===== src/rtl/reg_scoreboard.sv =====
`default_nettype none
// ============================================================================
//  Module   : reg_scoreboard
//  Purpose  : Producer-side register-hazard tracker. Records in-flight
//             register writers, counts down their result latency, releases
//             them at writeback, drives the issue-stage Stall and flags
//             writebacks to registers that are not pending.
//  Revision : 1.0  initial release
// ============================================================================
module reg_scoreboard #(
   parameter int LAT_W = 3
) (
   input  logic             clk,
   input  logic             reset,
   input  logic             IssueValid,
   input  logic [4:0]       IssueRs,
   input  logic [4:0]       IssueRt,
   input  logic             IssueUsesRs,
   input  logic             IssueUsesRt,
   input  logic             IssueRegWrite,
   input  logic [4:0]       IssueWriteReg,
   input  logic [LAT_W-1:0] IssueLatency,
   input  logic             WbValid,
   input  logic [4:0]       WbReg,
   output logic             Stall,
   output logic [5:0]       PendingCount,
   output logic             WbError
);

   // Bit 0 of the pending vector and entry 0 of the counters stay zero:
   // register 0 is never tracked.
   logic [31:0]      r_pending;
   logic [LAT_W-1:0] r_count [32];

   logic [31:0]      w_pending_nxt;
   logic [LAT_W-1:0] w_count_nxt [32];
   logic [5:0]       w_pcount_nxt;
   logic             w_haz_rs;
   logic             w_haz_rt;
   logic             w_haz_waw;
   logic             w_accept;
   logic             w_issue_wr;
   logic             w_wb_valid;
   logic             w_wb_hit;
   logic             w_wb_err;

   // Hazard detection from registered state and current inputs only; a
   // source being written back this cycle is already available.
   always_comb begin
      w_haz_rs   = IssueUsesRs && (IssueRs != 5'd0) && r_pending[IssueRs]
                   && (r_count[IssueRs] != '0)
                   && !(WbValid && (WbReg == IssueRs));
      w_haz_rt   = IssueUsesRt && (IssueRt != 5'd0) && r_pending[IssueRt]
                   && (r_count[IssueRt] != '0)
                   && !(WbValid && (WbReg == IssueRt));
      w_haz_waw  = IssueRegWrite && (IssueWriteReg != 5'd0)
                   && r_pending[IssueWriteReg]
                   && !(WbValid && (WbReg == IssueWriteReg));
      Stall      = IssueValid && (w_haz_rs || w_haz_rt || w_haz_waw);
      w_accept   = IssueValid && !Stall;
      w_issue_wr = w_accept && IssueRegWrite && (IssueWriteReg != 5'd0);
      w_wb_valid = WbValid && (WbReg != 5'd0);
      w_wb_hit   = w_wb_valid && r_pending[WbReg];
      w_wb_err   = w_wb_valid && !r_pending[WbReg];
   end

   // Per-register next state: a new issue beats a same-cycle writeback,
   // otherwise writeback clears, otherwise a nonzero count decrements.
   always_comb begin
      w_pending_nxt = '0;
      for (int r = 0; r < 32; r++) begin
         w_count_nxt[r] = '0;
      end
      for (int r = 1; r < 32; r++) begin
         w_pending_nxt[r] = r_pending[r];
         w_count_nxt[r]   = r_count[r];
         if (w_issue_wr && (IssueWriteReg == 5'(r))) begin
            w_pending_nxt[r] = 1'b1;
            w_count_nxt[r]   = IssueLatency;
         end else if (w_wb_hit && (WbReg == 5'(r))) begin
            w_pending_nxt[r] = 1'b0;
            w_count_nxt[r]   = '0;
         end else if (r_pending[r] && (r_count[r] != '0)) begin
            w_count_nxt[r]   = r_count[r] - LAT_W'(1);
         end
      end
   end

   // Population count of the next pending vector, so the registered count
   // always matches the pending bits it is stored alongside.
   always_comb begin
      w_pcount_nxt = '0;
      for (int r = 1; r < 32; r++) begin
         w_pcount_nxt = w_pcount_nxt + {5'd0, w_pending_nxt[r]};
      end
   end

   // State registers; the writeback error flag is sticky until reset.
   always_ff @(posedge clk or posedge reset) begin
      if (reset) begin
         r_pending    <= '0;
         for (int r = 0; r < 32; r++) begin
            r_count[r] <= '0;
         end
         PendingCount <= '0;
         WbError      <= 1'b0;
      end else begin
         r_pending    <= w_pending_nxt;
         for (int r = 0; r < 32; r++) begin
            r_count[r] <= w_count_nxt[r];
         end
         PendingCount <= w_pcount_nxt;
         if (w_wb_err) begin
            WbError <= 1'b1;
         end
      end
   end

endmodule
`default_nettype wire


===== config.mk =====
export PLATFORM = asap7
export DESIGN_NAME = reg_scoreboard
export DESIGN_NICKNAME = d
export VERILOG_FILES = /design/src/rtl/reg_scoreboard.sv
export SDC_FILE = /design/constraint.sdc
export NUM_CORES = 1
export LEC_CHECK = 0
export BUFFER_PORTS_ARGS = -buffer_cell BUFx2_ASAP7_75t_R
export CAP_MARGIN = 20
export CORE_MARGIN = 1.5
export CORE_UTILIZATION = 57
export CORNER = BC
export CTS_CLUSTER_SIZE = 16
export DETAILED_ROUTE_END_ITERATION = 8
export GPL_ROUTABILITY_DRIVEN = 0
export MAX_ROUTING_LAYER = M5
export PLACE_DENSITY = 0.89
export SETUP_SLACK_MARGIN = 2.0
export SLEW_MARGIN = 30
export SYNTH_ARGS = -nofsm -noshare
export SYNTH_HDL_FRONTEND = slang
export SYNTH_SLANG_ARGS = --single-unit

===== constraint.sdc =====
# times in ps, capacitances in fF
create_clock -name clk -period 640 [get_ports clk]
set_input_delay 32 -clock clk [delete_from_list [all_inputs] [get_ports clk]]
set_output_delay 32 -clock clk [all_outputs]
set_load 0.5 [all_outputs]

# After elaboration in Yosys (flattened, before gate mapping)
# Index checks and enable logic that the tools add are counted.
[word_totals]
reg_bits = 131
in_bits = 30
output_inout_bits = 8
[op_classes]
addsub = 61
magnitude_cmp = 6
n_eq_ne = 65
n_mux = 169
bitwise_logic = 2
n_reduce_logical = 189
[op_table]
columns = ["op", "count"]
rows = [
  ["$mux 3", 97],
  ["$reduce_bool 3->1", 64],
  ["$eq 5x5->1 const B", 32],
  ["$add 6x1->6", 25],
  ["$logic_and 1x1->1", 114],
  ["$sub 3x1->3 const B", 31],
  ["$eq 5x4->1 const B", 16],
  ["$mux 1", 66],
  ["$eq 5x3->1 const B", 8],
  ["$bmux 3 s5", 2],
  ["$lt 5x6->1 const B", 4],
  ["$bmux 1 s5", 4],
  ["$eq 5x2->1 const B", 4],
  ["$reduce_bool 5->1", 4],
  ["$eq 5x5->1", 3],
  ["$ge 6x6->1 const B", 2],
  ["$not 5->6", 2],
  ["$eq 5x1->1 const B", 2],
  ["$add 5x1->6", 1],
  ["$add 4x1->5", 1],
  ["$logic_not 1->1", 5],
  ["$add 3x1->4", 1],
  ["$add 2x1->3", 1],
  ["$add 1x1->2", 1],
  ["$logic_or 1x1->1", 2],
]

# Longest topological paths before layout
# Gate-level depths: netlist of run 1.
[depth]
word_depth = 46
mapped_depth = 32

# Worst setup path before layout of run 1
# No wires, ideal clock.
[synth_timing]
path_kind = "reg-to-reg"
from = "register r_count[24] in the netlist's numbering"
to = "register PendingCount[3]"
setup_time_ps = 14.7
arrival_ps = 704.6
t_required_ps = 625.3
setup_slack_ps = -79.2
path_stages_with_launch = 32
n_path_buf = 3
synth_period_minus_slack_ps = 719.2
cell_sequence = "DFFASRHQNx1 -> BUFx2 -> AND3x1 -> OAI22x1 -> AO221x1 -> AO221x1 -> OA31x2 -> OA221x2 -> OR5x1 -> BUFx6f -> BUFx3 -> NOR3x1 -> AO21x1 -> FAx1 -> INVx1 -> FAx1 -> INVx1 -> FAx1 -> INVx1 -> FAx1 -> INVx1 -> FAx1 -> INVx1 -> FAx1 -> INVx1 -> FAx1 -> INVx1 -> FAx1 -> FAx1 -> XNOR2x2 -> XNOR2x2 -> XNOR2x2"
[synth_via]
elab_cells_between_ends = 111
classes_between = "add/sub (30); mux (37); reduce/logical (44)"
[synth_lines]
columns = ["item", "line_no", "rtl"]
rows = [
  ["from (decl)", "33", "logic [LAT_W-1:0] r_count [32];"],
  ["from (signal, indexed assignment)", "110", "r_count[r] <= w_count_nxt[r];"],
  ["$bmux 3 s5, on equally long branches", "51, 54", ""],
  ["$mux 3, on equally long branches (2 in a row)", "51, 54", ""],
  ["$reduce_bool 3->1, on equally long branches", "51, 54", ""],
  ["$logic_and 1x1->1, on equally long branches", "51, 54", ""],
  ["$logic_and 1x1->1, on equally long branches", "52, 55", ""],
  ["$logic_or 1x1->1 * (2 in a row)", "59", "Stall = IssueValid && (w_haz_rs || w_haz_rt || w_haz_waw);"],
  ["$logic_and 1x1->1 *", "59", ""],
  ["$logic_not 1->1 *", "60", "w_accept = IssueValid && !Stall;"],
  ["$logic_and 1x1->1 *", "60", ""],
  ["$logic_and 1x1->1 * (2 in a row)", "61", "w_issue_wr = w_accept && IssueRegWrite && (IssueWriteReg != 5'd0);"],
  ["$logic_and 1x1->1 *", "77", "if (w_issue_wr && (IssueWriteReg == 5'(r))) begin"],
  ["$mux 1 *", "77", ""],
  ["via w_pending_nxt[10]", "35", "logic [31:0] w_pending_nxt;"],
  ["$add 6x1->6 * (22 in a row)", "94", "w_pcount_nxt = w_pcount_nxt + {5'd0, w_pending_nxt[r]};"],
  ["via w_pcount_nxt[3]", "37", "logic [5:0] w_pcount_nxt;"],
  ["to (signal assigned)", "112", "PendingCount <= w_pcount_nxt;"],
  ["to (decl)", "26", "output logic [5:0] PendingCount,"],
]
# The timed path passes the listed nets; every way through them passes the cells marked *. The select of a mux whose other input is x is not followed.
# A chain may end at the register's enable or synchronous reset.

# Worst setup path after layout of run 1
[layout_timing]
from = "register r_pending[3]"
to = "register PendingCount[3]"
[layout_via]
elab_cells_between_ends = 178
classes_between = "add/sub (30); mux (70); reduce/logical (78)"
[layout_lines]
columns = ["item", "line_no", "rtl"]
rows = [
  ["from (decl)", "32", "logic [31:0] r_pending;"],
  ["from (signal assigned)", "108", "r_pending <= w_pending_nxt;"],
  ["$bmux 1 s5, on equally long branches", "50, 53", ""],
  ["$mux 1, on equally long branches", "50, 53", ""],
  ["$logic_and 1x1->1, on equally long branches", "50, 53", ""],
  ["$logic_and 1x1->1, on equally long branches", "51, 54", ""],
  ["$logic_and 1x1->1, on equally long branches", "52, 55", ""],
  ["$logic_or 1x1->1 (2 in a row)", "59", ""],
  ["$logic_and 1x1->1", "59", ""],
  ["$logic_not 1->1", "60", ""],
  ["$logic_and 1x1->1", "60", ""],
  ["$logic_and 1x1->1 (2 in a row)", "61", ""],
  ["$logic_and 1x1->1", "77", ""],
  ["$mux 1 *", "77", ""],
  ["via w_pending_nxt[6]", "35", ""],
  ["$add 5x1->6 *", "94", ""],
  ["$add 6x1->6 * (25 in a row)", "94", ""],
  ["via w_pcount_nxt[3]", "37", ""],
]
# Marks and branches as above.

==> flow_metrics.py, run 1 <==
metrics = {
    "final_layout": {
        "insertedDiodeCount": 0,
        "drive_gt1_share_pct": 38.8,
        "final_util_pct": 74.0,
        "fillCellCount": 1175,
        "layout.nets": 1787,
        "syn_to_final_growth_pct": 27.0,
    },
    "timing": {
        "drv_slew": 0,
        "finalCritPeriodShare_pct": 119,
        "fin_skew_ps": 5.92,
        "rsz0062_at_grt": "true",
        "period_minus_slack_ps": 762,
        "maxSlewHeadroom_pct": 36.8,
        "max_freq_mhz": 1310,
        "worst_hold_slack_ps": -5.98,
        "setup_ws_ps": -122,
        "worst_slew_pin_slew_ps": 202,
        "finalHoldViolations": 3,
        "finalSetupViolations": 5,
    },
    "synth": {
        "ys_top_cells_by_count": "INVx1 (147), AO21x1 (134), DFFASRHQNx1 (130)",
        "synth.most_common_cell": "INVx1",
        "synthTopCellsByArea": "DFFASRHQNx1 (31%), AO21x1 (7.3%), NAND2x1 (6.4%)",
        "synthCells": 1297,
        "synth_top_cell_by_area": "DFFASRHQNx1",
        "syn_area_per_cell_um2": 0.124,
        "ys_async_sr_fraction_pct": 100,
        "ys_seq_area_share_pct": 30.6,
        "ys_ff_latch": 130,
        "netlist.area_leader.share_pct": 30.6,
        "synth-main-ff-cell": "DFFASRHQNx1",
        "syn_area_um2": 161,
        "ys_types": 45,
        "synth_warnings": 1,
    },
    "grt": {
        "grtUsagem3_pct": 33.3,
        "first_global_vias": 13900,
        "overflow": 0,
        "grtUsagem2_pct": 32.6,
        "grt_pass1_wl_um": 7720,
        "grt_start_max_net_pins": 69,
        "busiest_layer": "M3",
        "grtUsageTotal_pct": 20.8,
        "m4_usage_pct": 6.69,
    },
    "power": {
        "cellLeakagePower_uw": 0.127,
        "power_density_mw_per_mm2": 11300,
        "ir_drop_v": 0.00858,
    },
    "critical_path": {
        "criticalPathCategory": "register to register",
        "cp_max_fo": 6,
        "cp.required_ps": 690,
        "cpPeakStageDelay_ps": 56,
        "r2r_slack_ps": -122,
        "start_kind": "register",
        "worstSetupEndpointType": "register",
        "worstReg2RegStart": "r_pending[3]",
        "cp_common_cell": "FAx1",
        "crit_arrival_ps": 812,
        "reg2reg_depth": 30,
        "cp_slowest_cell": "DFFASRHQNx1",
        "worst_r2r_endpoint": "PendingCount[3]",
    },
    "detailed_routing": {
        "drc": 0,
        "drtIter0Drc": 515,
        "routed_wl_um": 5300,
        "wl_per_cell_um": 2.84,
        "ant_nets": 0,
        "first_pass_iters": 4,
        "viasPerCell": 8.43,
        "vias": 15800,
    },
    "placement": {
        "place_hpwl_um": 3930,
        "portBuffers": 36,
    },
    "run_status": {
        "violations": "negative hold slack, negative setup slack",
        "status": "complete, but fails checks",
    },
    "clock_tree": {
        "cts_tree": "done",
        "htree_levels": 4,
        "clk_pin_slew_ps": 15,
        "clock_sinks": 130,
        "clk_path_buf_depth": 2,
        "insertion_delay_ps": 67,
        "cts_buffers": 17,
        "root_buffer": "BUFx4",
    },
    "floorplanning": {
        "start_util_pct": 58.3,
        "die_w_um": 19.8,
        "ios": 38,
        "die_y_um": 19.8,
        "rows": 61,
        "core-area_um2": 277,
        "die_area_um2": 393,
    },
    "hold_path": {
        "hold_path_class": "input pin to async pin",
    },
    "flow_run": {
        "drv_cap": 0,
    },
}
## worst max path at each step
stage,startpoint,to,cells after the start,slack (ps)
floorplan,r_count[24],PendingCount[3],30,-62
global placement,IssueRs[1],PendingCount[3],31,-95
detailed placement,IssueRs[1],PendingCount[3],31,-118
CTS,r_pending[30],PendingCount[3],29,-101
global route,r_pending[30],PendingCount[3],29,-127
finish,r_pending[3],PendingCount[3],30,-122
## metrics by stage
stage	instance area [um2]	setup WS, ps	cells	TNS [ps]	power (uW)
6_report	205	-122	1868	-371	2310
5_1_grt	205	-127	1868	-399	2350
4_1_cts	204	-101	1857	-277	2260
3_5_place_dp	196	-118	1820	-340	1890
3_3_place_gp	196	-95.4	1820	-238	1860
2_1_floorplan	168	-62.0	1426	-101	1570
## critical path, delay by kind of cell (launching register included)
kind                     cells  cell delay [ps]
adder cells (fa/ha/maj)      9              280
AO/OA/AOI/OAI                6              119
flip-flops                   1               56
XOR/XNOR                     3               74
buffers and inverters        9              146
AND/OR/NAND/NOR              3               62
## placed cells by master, fill, tap and decap left out, types with 60 or more instances in the layout
| cell type | n |
|---|---|
| AND3x1 | 79 |
| INVx1 | 139 |
| OR3x1 | 60 |
| OA211x2 | 84 |
| BUFx3 | 316 |
| NAND2x1 | 118 |
| DFFASRHQNx1 | 130 |
| OR4x1 | 69 |
| AO21x1 | 128 |
| TIEHIx1 | 130 |
## registers in the layout, summed over array words and instances, names as in the netlist
signal and count:
r_count 93, r_pending 31, PendingCount 5, WbError 1
## power by group
group          leakage, uW  total (uW)  switching (uW)  internal [uW]
Sequential          0.0141         480            80.9            399
Clock              0.00487         350             159            191
Combinational        0.108        1480             746            735
Total                0.127        2310             986           1330
## routing by layer
metal	wire length, um	part of all wire [%]
M3	2630	50
M5	260	4.9
M7	0	0
M2	1340	25
M4	1070	20
M6	0	0
## repair_timing
item,4_1_cts,5_1_grt
setup buffers,4,12
hold endpoints to repair,8,0
gates resized for setup,7,2
hold buffers,1,0
pin swaps,16,11
setup endpoints to repair,5,5
## cell families after synthesis
logic type / count (synthesis) / share of synthesized area [%]
simple gates: 481 / 28.1
compound gates: 390 / 26.7
buf+inv: 239 / 8.48
flops: 130 / 30.6
xor+xnor: 29 / 2.89
fa+ha+maj: 26 / 3.20
other cells: 2 / 0.0543
## layout make-up
class	instances	area [um2]	share of cell area, %
repair buffers	378	34.0	16.6
clock inverters	12	2.35	1.15
multi-input cells	926	99.1	48.4
tie cells	131	5.73	2.80
inverters	149	6.72	3.28
flip-flops and latches	130	49.3	24.1
well taps	122	3.56	1.74
clock buffers	20	4.01	1.96
(Power assumes the default switching activity.)
==> inputs of run 2 (changes only) <==
Settings changed: ABC_AREA set to 1, CAP_MARGIN 20 to 5, CORE_UTILIZATION 57 to 58, PLACE_DENSITY 0.89 to 0.9, SETUP_SLACK_MARGIN 2.0 to not set.
==> flow_metrics.py, run 2 <==
metrics = {
    "placement": {
        "dp_cells": 2120,
        "dpl_worst_slack_ps": -44.9,
        "portBuffers": 36,
        "place_area_um2": 234,
        "place_hpwl_um": 4320,
    },
    "run_status": {
        "violations": "negative setup slack",
        "status": "complete, but fails checks",
    },
    "final_layout": {
        "syn_to_final_growth_pct": 22.1,
        "final_util_pct": 71.4,
        "fillCellCount": 1321,
        "fin_area_um2": 242,
        "multi_input_area_um2": 131,
        "final_common_cell": "BUFx3",
        "layout.nets": 2083,
        "drive_gt1_share_pct": 31.2,
        "insertedDiodeCount": 0,
        "regArea_um2": 49.3,
        "layout.cells.non_filler": 2178,
        "final_cell_mix": "BUFx3 (307), INVx1 (254), OAI21x1 (160), AOI21x1 (154), NAND2x1 (139)",
        "top_register": "r_count",
        "largest_reg_flops": 93,
        "largestRegisters": "r_count x93, r_pending x31, PendingCount x5",
    },
    "synth": {
        "synth_top_cell_by_area": "DFFASRHQNx1",
        "netlist.area_leader.share_pct": 24.9,
        "ys_async_sr_fraction_pct": 100,
        "ys_seq_area_share_pct": 24.9,
        "ys_types": 39,
        "synthCells": 1567,
        "synth_warnings": 1,
        "synth-main-ff-cell": "DFFASRHQNx1",
        "ys_ff_latch": 130,
        "syn_area_um2": 198,
        "synth_compound_area_share_pct": 26.8,
        "synth.most_common_cell": "INVx1",
        "synthSimpleGateAreaFrac_pct": 31.2,
        "synthAdderAreaFrac_pct": 2.47,
        "synth_xor_area_share_pct": 5.66,
        "syn_area_per_cell_um2": 0.126,
        "ys_top_cells_by_count": "INVx1 (260), OAI21x1 (160), AOI21x1 (154)",
        "synth_comb_area_leader": "simple AND/OR/NAND/NOR gates",
        "synthTopCellsByArea": "DFFASRHQNx1 (25%), OAI21x1 (9.4%), AOI21x1 (9.1%)",
    },
    "power": {
        "cellLeakagePower_uw": 0.140,
        "power_density_mw_per_mm2": 14000,
        "ir_drop_v": 0.0183,
        "pwr-share-seq_pct": 18.1,
        "power.switching_uw": 1490,
        "intPower_uw": 1900,
        "comb_power_share_pct": 71.4,
        "p_clk_share_pct": 10.5,
        "sw_frac_of_total_pct": 43.9,
    },
    "critical_path": {
        "cp.required_ps": 690,
        "worstSetupEndpointType": "register",
        "worstReg2RegStart": "r_pending[23]",
        "r2r_slack_ps": -46,
        "cp_num_buf_inv": 12,
        "cp_top_family": "adder cells",
        "worst_r2r_endpoint": "PendingCount[3]",
        "start_kind": "register",
        "crit_cells": 30,
        "crit_arrival_ps": 736,
        "cp_slowest_cell": "DFFASRHQNx1",
        "cpPeakStageDelay_ps": 48,
        "cp_max_fo": 6,
        "reg2reg_depth": 30,
        "cp_common_cell": "FAx1",
        "criticalPathCategory": "register to register",
    },
    "flow_run": {
        "drv_cap": 0,
    },
    "grt": {
        "grt_pass1_wl_um": 8310,
        "busiest_layer": "M3",
        "overflow": 0,
        "grt_start_max_net_pins": 80,
        "first_global_vias": 15500,
        "m4_usage_pct": 4.42,
        "grtUsageTotal_pct": 18.8,
        "grtUsagem3_pct": 31.2,
        "grtUsagem2_pct": 29.9,
    },
    "clock_tree": {
        "clock_sinks": 130,
        "cts_tree": "done",
        "cts_buffers": 17,
        "insertion_delay_ps": 66,
        "clk_pin_slew_ps": 13,
        "root_buffer": "BUFx4",
        "clk_path_buf_depth": 2,
        "htree_levels": 4,
    },
    "timing": {
        "finalSetupViolations": 4,
        "finalHoldViolations": 0,
        "fin_skew_ps": 5.10,
        "maxSlewHeadroom_pct": 49.1,
        "finalCritPeriodShare_pct": 107,
        "rsz0062_at_grt": "true",
        "max_freq_mhz": 1460,
        "period_minus_slack_ps": 686,
        "setup_ws_ps": -45.6,
        "setup-tns-final_ps": -131,
        "worst_slew_pin_slew_ps": 163,
        "drv_slew": 0,
    },
    "floorplanning": {
        "die_area_um2": 462,
        "rows": 68,
        "core-area_um2": 339,
        "start_util_pct": 58.5,
        "die_y_um": 21.5,
        "die_w_um": 21.5,
        "ios": 38,
    },
    "detailed_routing": {
        "viasPerCell": 7.62,
        "ant_nets": 0,
        "routed_wl_um": 5600,
        "drc": 0,
        "drtIter0Drc": 395,
        "vias": 16600,
        "first_pass_iters": 6,
        "wl_per_cell_um": 2.57,
    },
    "hold_path": {
        "hold_path_class": "input pin to async pin",
    },
}
run 2: what timing repair did:
| action | 4_1_cts | 5_1_grt |
|---|---|---|
| endpoints found under the setup margin | 3 | 4 |
| hold buffers | 3 | 3 |
| resized for setup | 10 | 2 |
| setup buffers | 13 | 5 |
| endpoints found under the hold margin | 5 | 43 |
| pin swaps | 6 | 7 |
run 2: cell families (layout without fill, tap and decap cells):
group           after synthesis  count (layout)
xor+xnor                     70              70
fa+ha+maj                    24              24
other cells                   2             131
compound gates              452             452
simple gates                559             559
flops                       130             130
buf+inv                     330             676
run 2: worst max path at each step:
stage | from | slack [ps] | end
after detailed placement | IssueRs[0] | -45 | PendingCount[3]
after global placement | IssueRs[0] | -28 | PendingCount[3]
after floorplan | r_count[30] | -47 | PendingCount[4]
after global routing | r_pending[23] | -58 | PendingCount[3]
final | r_pending[23] | -46 | PendingCount[3]
after CTS | r_count[24] | -21 | PendingCount[3]
run 2: cell type report:
class | instances | area share [%]
Sequential cell | 130 | 20.4
Timing Repair Buffer | 377 | 14.2
Multi-Input combinational cell | 1105 | 54.3
Clock inverter | 6 | 0.199
Clock buffer | 26 | 2.03
Tie cell | 131 | 2.37
Inverter | 267 | 4.95
Tap cell | 136 | 1.64
run 2: per-stage QoR:
stage	power [uW]	hold slack, ps
floorplan	2370	44.9
global placement	2900	47.1
detailed placement	2960	47.7
CTS	3350	2.74
global route	3480	2.67
finish	3380	4.81
run 2: tightest hold or removal path: stages:
cell	delay, ps
BUFx2	10
BUFx2	12
BUFx2	13
INVx3	7
BUFx16f	17
run 2: routing by layer:
metal | up-vias | wire, um
M1 | 5858 | -
M4 | 203 | 923
M6 | 0 | 0
M5 | 0 | 254
M2 | 8929 | 1490
M7 | - | 0
M3 | 1615 | 2930
run 2: power groups by stage:
stage	Sequential, uW	Combinational [uW]	Clock [uW]
6_report	613	2410	354
5_1_grt	619	2500	365
4_1_cts	611	2380	353
3_3_place_gp	614	2280	0
3_5_place_dp	617	2340	0
2_1_floorplan	653	1720	0
==> inputs of run 3 (changes only) <==
Settings changed: ABC_AREA 1 to not set, CORE_UTILIZATION 58 to 57, PLACE_DENSITY 0.9 to 0.89, RECOVER_POWER set to 50.
==> flow_metrics.py, run 3 (synthesis gave the netlist of run 1 again) <==
metrics = {
    "run_status": {
        "status": "complete, but fails checks",
        "violations": "max-capacitance violations, max-slew violations, negative setup slack",
    },
    "critical_path": {
        "start_kind": "register",
        "worst_r2r_endpoint": "PendingCount[3]",
        "cpPeakStageDelay_ps": 56,
        "r2r_slack_ps": -121,
        "worstSetupEndpointType": "register",
        "cp_common_cell": "FAx1",
        "startpoint": "r_pending[3]",
        "reg2reg_depth": 30,
        "cp_max_fo": 6,
        "cp.required_ps": 690,
        "worstReg2RegStart": "r_pending[3]",
        "crit_arrival_ps": 811,
        "cp_slowest_cell": "DFFASRHQNx1",
        "criticalPathCategory": "register to register",
        "critPathCapture": "PendingCount[3]",
    },
    "hold_path": {
        "hold_path_class": "input pin to register",
    },
    "floorplanning": {
        "rows": 61,
        "core-area_um2": 277,
        "die_area_um2": 393,
        "start_util_pct": 58.3,
        "die_w_um": 19.8,
        "die_y_um": 19.8,
        "ios": 38,
    },
    "power": {
        "ir_drop_v": 0.00858,
        "power_density_mw_per_mm2": 11300,
        "cellLeakagePower_uw": 0.127,
    },
    "timing": {
        "fin_skew_ps": 5.93,
        "period_minus_slack_ps": 761,
        "max_freq_mhz": 1310,
        "rsz0062_at_grt": "true",
        "finalCritPeriodShare_pct": 119,
        "drv_slew": 64,
        "maxSlewHeadroom_pct": -38.6,
        "setup_ws_ps": -121,
        "finalSetupViolations": 5,
        "worst_slew_pin_slew_ps": 444,
        "finalHoldViolations": 0,
    },
    "final_layout": {
        "regArea_um2": 49.3,
        "top_register": "r_count",
        "insertedDiodeCount": 0,
        "syn_to_final_growth_pct": 27.0,
        "largest_reg_flops": 93,
        "largestRegisters": "r_count x93, r_pending x31, PendingCount x5",
        "drive_gt1_share_pct": 38.7,
        "fin_area_um2": 205,
        "final_common_cell": "BUFx3",
        "layout.cells.non_filler": 1868,
        "final_cell_mix": "BUFx3 (315), INVx1 (140), DFFASRHQNx1 (130), TIEHIx1 (130), AO21x1 (128)",
        "layout.nets": 1787,
        "multi_input_area_um2": 99.1,
        "fillCellCount": 1174,
    },
    "clock_tree": {
        "clk_path_buf_depth": 2,
        "htree_levels": 4,
        "cts_tree": "done",
        "root_buffer": "BUFx4",
        "clock_sinks": 130,
        "cts_buffers": 17,
        "clk_pin_slew_ps": 15,
        "insertion_delay_ps": 67,
    },
    "grt": {
        "grt_start_max_net_pins": 69,
        "first_global_vias": 13900,
        "grt_pass1_wl_um": 7720,
        "overflow": 0,
        "grtUsageTotal_pct": 20.8,
    },
    "detailed_routing": {
        "ant_nets": 0,
        "drc": 0,
        "routed_wl_um": 5310,
        "drtIter0Drc": 515,
        "vias": 15800,
        "viasPerCell": 8.45,
        "wl_per_cell_um": 2.84,
        "first_pass_iters": 4,
    },
    "placement": {
        "place_area_um2": 196,
        "portBuffers": 36,
        "dp_cells": 1820,
        "place_hpwl_um": 3930,
    },
    "flow_run": {
        "drv_cap": 1,
    },
}
-- run 3: worst max-delay path, delay by kind of cell (launching register included) --
family	cells	cell delay, ps
buffers and inverters	9	144
adder cells (fa/ha/maj)	9	276
flip-flops	1	56
XOR/XNOR	3	74
AO/OA/AOI/OAI	6	121
AND/OR/NAND/NOR	3	65
-- run 3: cell type report --
cell class	instances	area share, %
tap	122	1.74
clock inverter	12	1.15
tie	131	2.80
sequential	130	24.1
clock buffer	20	1.96
inverter	149	3.27
multi-input combinational	926	48.4
timing repair buffer	378	16.6
-- run 3: metal layers --
| metal | global-route usage [%] | routed length (um) | up-vias |
|---|---|---|---|
| M7 | - | 0 | - |
| M6 | - | 0 | 0 |
| M5 | 5.36 | 264 | 0 |
| M4 | 6.69 | 1070 | 290 |
| M3 | 33.3 | 2630 | 1959 |
| M2 | 32.6 | 1350 | 8215 |
| M1 | - | - | 5312 |
-- run 3: stage by stage --
stage          util, %  hold slack [ps]  total power (uW)  setup WS (ps)  setup TNS (ps)
6_report          74.0             6.20              2310           -121            -367
5_1_grt           74.0             6.28              2350           -127            -399
4_1_cts           73.6             7.08              2260           -101            -277
3_5_place_dp      71.0             46.5              1890           -118            -340
3_3_place_gp      71.0             47.6              1860          -95.4            -238
2_1_floorplan        -             42.2              1570          -62.0            -101
-- run 3: worst min-delay path by stage --
stage / from / to / depth (start not counted)
floorplan: IssueLatency[1] / r_count[1] / 3
global placement: r_count[38] / r_count[38] / 2
detailed placement: WbError / WbError / 2
CTS: reset / r_count[42] / 3
global route: IssueLatency[2] / r_count[92] / 2
finish: IssueLatency[2] / r_count[92] / 2
-- run 3: what timing repair did --
| action | CTS | global route |
|---|---|---|
| resized for setup | 7 | 2 |
| hold endpoints to repair | 8 | 0 |
| endpoints found under the setup margin | 5 | 5 |
| hold buffers | 1 | 0 |
| setup buffers | 4 | 12 |
| pin swaps | 16 | 11 |
-- run 3: power by group --
group | internal [uW] | switching [uW] | total [uW]
logic | 735 | 746 | 1480
registers | 400 | 81.0 | 481
clock network | 191 | 159 | 350
